File: config.mk
export PLATFORM = ihp-sg13g2
export DESIGN_NAME = video_timing_gen
export DESIGN_NICKNAME = d
export VERILOG_FILES = /design/src/rtl/video_timing_pkg.sv /design/src/rtl/timing_axis_counter.sv /design/src/rtl/video_timing_gen.sv
export SDC_FILE = /design/constraint.sdc
export NUM_CORES = 1
export LEC_CHECK = 0
export ABC_AREA = 1
export BUFFER_PORTS_ARGS = -buffer_cell sg13g2_buf_4
export CORE_MARGIN = 22
export CORE_UTILIZATION = 30
export DETAILED_ROUTE_END_ITERATION = 10
export PLACE_DENSITY = 0.47
export SLEW_MARGIN = 20
export SYNTH_ARGS = -nofsm -noshare
export SYNTH_HDL_FRONTEND = slang
export SYNTH_SLANG_ARGS = --single-unit
File: constraint.sdc
create_clock -name vga_clock -period 1.4 [get_ports vga_clock]
set_input_delay 0.07 -clock vga_clock [delete_from_list [all_inputs] [get_ports vga_clock]]
set_output_delay 0.07 -clock vga_clock [all_outputs]
set_load 0.02 [all_outputs]
File: src/rtl/video_timing_pkg.sv
// Shared timing constants, types and helpers for the raster timing generator.
package video_timing_pkg;

  localparam logic ACTIVE_LOW  = 1'b0;
  localparam logic ACTIVE_HIGH = 1'b1;

  typedef struct packed {
    int unsigned active;
    int unsigned fp;
    int unsigned sync;
    int unsigned bp;
  } axis_timing_t;

  // 640x480 @ 60 Hz, 25 MHz pixel rate
  localparam int VGA_H_ACTIVE = 640;
  localparam int VGA_H_FP     = 16;
  localparam int VGA_H_SYNC   = 96;
  localparam int VGA_H_BP     = 48;
  localparam int VGA_V_ACTIVE = 480;
  localparam int VGA_V_FP     = 10;
  localparam int VGA_V_SYNC   = 2;
  localparam int VGA_V_BP     = 33;

  localparam axis_timing_t VGA_640X480_H = '{active: 640, fp: 16, sync: 96, bp: 48};
  localparam axis_timing_t VGA_640X480_V = '{active: 480, fp: 10, sync: 2, bp: 33};

  // Counter width for an axis of 'total' positions; never narrower than one bit.
  function automatic int axis_width(input int total);
    return (total <= 2) ? 1 : $clog2(total);
  endfunction

endpackage

File: src/rtl/timing_axis_counter.sv
// One raster axis: wrapping position counter with registered active and sync flags
// that describe the count shown in the same cycle.
module timing_axis_counter
  import video_timing_pkg::*;
#(
  parameter int   ACTIVE = VGA_H_ACTIVE,
  parameter int   FP     = VGA_H_FP,
  parameter int   SYNC   = VGA_H_SYNC,
  parameter int   BP     = VGA_H_BP,
  parameter logic POL    = ACTIVE_LOW,
  localparam int  TOTAL  = ACTIVE + FP + SYNC + BP,
  localparam int  W      = axis_width(TOTAL)
) (
  input  logic         clk,
  input  logic         srst,
  input  logic         advance,
  output logic [W-1:0] count,
  output logic         active,
  output logic         sync,
  output logic         wrap
);

  // One extra bit keeps the window bounds exact when a bound equals 2**W.
  localparam logic [W:0] LAST       = (W+1)'(TOTAL - 1);
  localparam logic [W:0] ACT_END    = (W+1)'(ACTIVE);
  localparam logic [W:0] SYNC_START = (W+1)'(ACTIVE + FP);
  localparam logic [W:0] SYNC_END   = (W+1)'(ACTIVE + FP + SYNC);

  logic [W-1:0] count_next;
  logic [W:0]   count_next_ext;

  assign wrap           = ({1'b0, count} == LAST);
  assign count_next     = wrap ? '0 : count + 1'b1;
  assign count_next_ext = {1'b0, count_next};

  always_ff @(posedge clk) begin
    if (srst) begin
      count  <= '0;
      active <= 1'b1;
      sync   <= ~POL;
    end else if (advance) begin
      count  <= count_next;
      active <= (count_next_ext < ACT_END);
      sync   <= ((count_next_ext >= SYNC_START) && (count_next_ext < SYNC_END)) ? POL : ~POL;
    end
  end

endmodule

File: src/rtl/video_timing_gen.sv
// Parametrised raster timing generator with pixel clock-enable.
// Optional raster-compare interrupt enabled by defining VTG_LINE_IRQ_EN.
module video_timing_gen
  import video_timing_pkg::*;
#(
  parameter int   H_ACTIVE  = VGA_H_ACTIVE,
  parameter int   H_FP      = VGA_H_FP,
  parameter int   H_SYNC    = VGA_H_SYNC,
  parameter int   H_BP      = VGA_H_BP,
  parameter int   V_ACTIVE  = VGA_V_ACTIVE,
  parameter int   V_FP      = VGA_V_FP,
  parameter int   V_SYNC    = VGA_V_SYNC,
  parameter int   V_BP      = VGA_V_BP,
  parameter logic HSYNC_POL = ACTIVE_LOW,
  parameter logic VSYNC_POL = ACTIVE_LOW,
  localparam int  H_TOTAL   = H_ACTIVE + H_FP + H_SYNC + H_BP,
  localparam int  V_TOTAL   = V_ACTIVE + V_FP + V_SYNC + V_BP,
  localparam int  HW        = axis_width(H_TOTAL),
  localparam int  VW        = axis_width(V_TOTAL)
) (
  input  logic          vga_clock,
  input  logic          reset,
  input  logic          pixel_ce,
  input  logic [VW-1:0] line_cmp,
  output logic [HW-1:0] hcount,
  output logic [VW-1:0] vcount,
  output logic          hsync,
  output logic          vsync,
  output logic          at_display_area,
  output logic          start_of_frame,
  output logic          end_of_line,
  output logic [15:0]   frame_count,
  output logic          line_irq
);

  logic h_active, h_wrap;
  logic v_active, v_wrap;
  logic sof_next, eol_next;

  timing_axis_counter #(
    .ACTIVE(H_ACTIVE), .FP(H_FP), .SYNC(H_SYNC), .BP(H_BP), .POL(HSYNC_POL)
  ) h_axis (
    .clk    (vga_clock),
    .srst   (reset),
    .advance(pixel_ce),
    .count  (hcount),
    .active (h_active),
    .sync   (hsync),
    .wrap   (h_wrap)
  );

  timing_axis_counter #(
    .ACTIVE(V_ACTIVE), .FP(V_FP), .SYNC(V_SYNC), .BP(V_BP), .POL(VSYNC_POL)
  ) v_axis (
    .clk    (vga_clock),
    .srst   (reset),
    .advance(pixel_ce & h_wrap),
    .count  (vcount),
    .active (v_active),
    .sync   (vsync),
    .wrap   (v_wrap)
  );

  assign at_display_area = h_active & v_active;

  // Strobes are decoded from the position the counters are about to enter.
  assign sof_next = pixel_ce & h_wrap & v_wrap;
  assign eol_next = pixel_ce & ({1'b0, hcount} == (HW+1)'(H_TOTAL - 2));

  always_ff @(posedge vga_clock) begin
    if (reset) begin
      start_of_frame <= 1'b0;
      end_of_line    <= 1'b0;
      frame_count    <= 16'd0;
    end else begin
      start_of_frame <= sof_next;
      end_of_line    <= eol_next;
      if (sof_next) begin
        frame_count <= frame_count + 16'd1;
      end
    end
  end

`ifdef VTG_LINE_IRQ_EN
  logic [VW-1:0] v_next;
  logic          irq_next;

  assign v_next   = v_wrap ? '0 : vcount + 1'b1;
  assign irq_next = pixel_ce & h_wrap & (v_next == line_cmp)
                  & ({1'b0, line_cmp} < (VW+1)'(V_TOTAL));

  always_ff @(posedge vga_clock) begin
    if (reset) begin
      line_irq <= 1'b0;
    end else begin
      line_irq <= irq_next;
    end
  end
`else
  logic unused_line_cmp;
  assign unused_line_cmp = ^line_cmp;
  assign line_irq        = 1'b0;
`endif

endmodule

==> metrics <==
status=complete, no violations; number of remaining DRC errors=0; CP endpoint kind=flip-flop; Slowest cell on crit path=dfrbpq_2; period utilisation layout=0.9300; Core Util, Final=0.4366; Data arrival, critical path=1.40 ns; Tap Cells=0; leakage power=481.7 nW; largest cells by area after synthesis=dfrbpq_1 (51%), nand2_1 (7.1%), nor2_1 (5.9%); ys flop type=dfrbpq_1; core area=13170 um2; Finish-stage setup viols=0; max-fanout violation count=0; IO Pins=55; critical path peak fanout=4; worst reg2reg path depth=13; mapped cell area=4066 um2; Startpoint Class=flip-flop; cell with the most instances after synthesis=dfrbpq_1; crit-path most repeated cell=nand2_2; first-pass GRT wire length=13460 um; Cell Pwr Density=394.0 nW/um2; dpl hpwl=6773 um; IO Port Bufs=43; htree depth=3; post-synth cell types=25; hold_ws=0.02094 ns; relative slew slack=0.9191; Reg with most FFs=frame_count; die width=160.4 um; Largest register FFs=16; fin. max-slew vios=0; drt pass-1 iters=4; antenna-violating nets left=0; Buf/Inv on CP=2; TritonCTS buffer count=9; yosys warns=1; Crit Reg-Reg Startpoint=h_axis.count[9]$_SDFFE_PP0P_; register area share after synthesis=0.5060; Synth area leader=dfrbpq_1; grt total ovfl=0; worst-margin pin slew=0.2029 ns; Avg Inst Size Synth=14.52 um2; number of fill cells=862; worst hold stages=2; worst-path cell chain=nand2_2 -> nor3_2 -> nand2_2 -> nor2b_2 -> inv_2 -> nor2_2 -> nand2_2 -> nor3_2 -> buf_1 -> nand2_2 -> nor2_2 -> nor2_2 -> nor3_2; Die H=160.4 um; Initial Util=0.3087; top flop regs=frame_count (16), h_axis.count (10), v_axis.count (10); Hold Crit Start=pixel_ce; Synth top area share=0.5060; # diodes=0; clock latency on the worst-skew pair=0.23 ns; f_max=768.1 MHz; Clock Tree Root=buf_4; final wirelength=8443 um; GPL Wtd Cong=0.5015; flops & latches, synth=42; Critical Path RT=1.50 ns; Die ar.=25730 um2; vias in the first global route=2170; row count=30; GRT Resource Usage Total=0.04620; RSZ-0062 raised after global routing=yes; Max-cap violations=0; setup TNS=0 ns; CP delay by family, top=simple AND/OR/NAND/NOR gates; fin crit period=1.302 ns; routed vias=2106; cell count after synthesis=280; CTS tree=done; DR WL/cell=19.28 um; Final Hold Viols=0; peak supply drop=6848 uV; DR vias/cell=4.808; Hold Path End=h_axis.count[4]$_SDFFE_PP0P_; clock sink count=42; Commonest cells post-synth=dfrbpq_1 (42), nand2_1 (40), inv_1 (39); 1st-iter DRT viols=34; clock-pin slew reported for the worst setup and hold paths after clock tree synthesis=0.05 ns; CP Class=flip-flop to flip-flop; Hold WC Path Type=input pin to flip-flop; slowest cell delay on critical path=0.20 ns; RR Endpoint=frame_count[10]$_SDFFE_PP0P_; ratio of cells with drive above 1 in the final layout=0.2420; R2R setup slack=0.1 ns; worst clock skew=0.004153 ns; initial antenna violation count=0; Max Root-Sink Buffers=2; largest net degree at the start of global routing=9; Area Growth Syn to Fin=41.45%; Nets=447
==> layer usage <==
metal   global-route usage  vias up  routed length [um]
Metal5                   0        -                   0
Metal4                   0        0                  60
Metal1                   -     1212                   -
Metal2              0.1128      880                4617
Metal3             0.07612       14                3766
==> layout make-up <==
cell class,instances,area (um2),share of cell area
inverter,40,226.8,0.03943
tie,43,312.1,0.05426
clock buffer,9,130.6,0.02271
clock inverter,6,32.66,0.005678
sequential,42,2081,0.3618
multi-input combinational,189,1833,0.3186
timing repair buffer,109,1136,0.1975
==> worst max-delay path by stage <==
stage / from / end / slack (ns) / depth (start not counted)
3_5_place_dp: h_axis.count[2]$_SDFFE_PP0P_ / frame_count[10]$_SDFFE_PP0P_ / 0.005 / 11
5_1_grt: h_axis.count[0]$_SDFFE_PP0P_ / h_axis.active$_SDFFE_PP1P_ / -0.03 / 12
4_1_cts: h_axis.count[8]$_SDFFE_PP0P_ / v_axis.count[8]$_SDFFE_PP0P_ / -0.006 / 11
6_report: h_axis.count[9]$_SDFFE_PP0P_ / frame_count[10]$_SDFFE_PP0P_ / 0.1 / 13
3_3_place_gp: h_axis.count[8]$_SDFFE_PP0P_ / v_axis.count[8]$_SDFFE_PP0P_ / 0.04 / 11
2_1_floorplan: h_axis.count[4]$_SDFFE_PP0P_ / frame_count[6]$_SDFFE_PP0P_ / 0.05 / 10
==> cells by family after synthesis <==
kind of cell,share of synthesized area
and+or+nand+nor,0.2865
buffers and inverters,0.06827
DFF,0.5060
AOI/OAI and AO/OA,0.08925
xor gates and xnor gates,0.04641
other,0.003570
==> per-stage QoR <==
| step | total power, mW | area, um2 | setup WS, ns | instances |
|---|---|---|---|---|
| finish | 2.266 | 5752 | 0.09804 | 438 |
| global route | 2.361 | 5752 | -0.03106 | 438 |
| CTS | 2.286 | 5470 | -0.006008 | 420 |
| detailed placement | 1.738 | 5269 | 0.004764 | 403 |
| global placement | 1.737 | 5269 | 0.04114 | 403 |
| floorplan | 1.699 | 4364 | 0.05013 | 321 |
==> placed cells by master, fill, tap and decap left out, drive strengths merged, types with 9 or more instances in the layout <==
cell,instances
inv,46
a21oi,25
tiehi,42
dfrbpq,42
xnor2,9
o21ai,15
nor3,27
nand2,43
nor2,34
buf,117
==> worst reg2reg max path, stage delays in order (launching register included) <==
cell	delay, ns
dfrbpq_2	0.20
nand2_2	0.05
nor3_2	0.10
nand2_2	0.08
nor2b_2	0.06
inv_2	0.04
nor2_2	0.07
nand2_2	0.07
nor3_2	0.13
buf_1	0.11
nand2_2	0.05
nor2_2	0.08
nor2_2	0.04
nor3_2	0.09
==> repair_timing <==
item / CTS / global route
setup buffers: 1 / 18
setup endpoints to repair: 1 / 25
hold buffers: 1 / 0
cloned: 0 / 0
hold endpoints to repair: 2 / 0
pin swaps: 2 / 19
resized for setup: 2 / 42
==> power by group <==
part | switching [mW] | total, mW | internal, mW
clock network | 0.291 | 0.540 | 0.249
registers | 0.00496 | 1.62 | 1.62
logic | 0.0666 | 0.101 | 0.0346
Note: power is estimated with default switching activity, not from simulation.
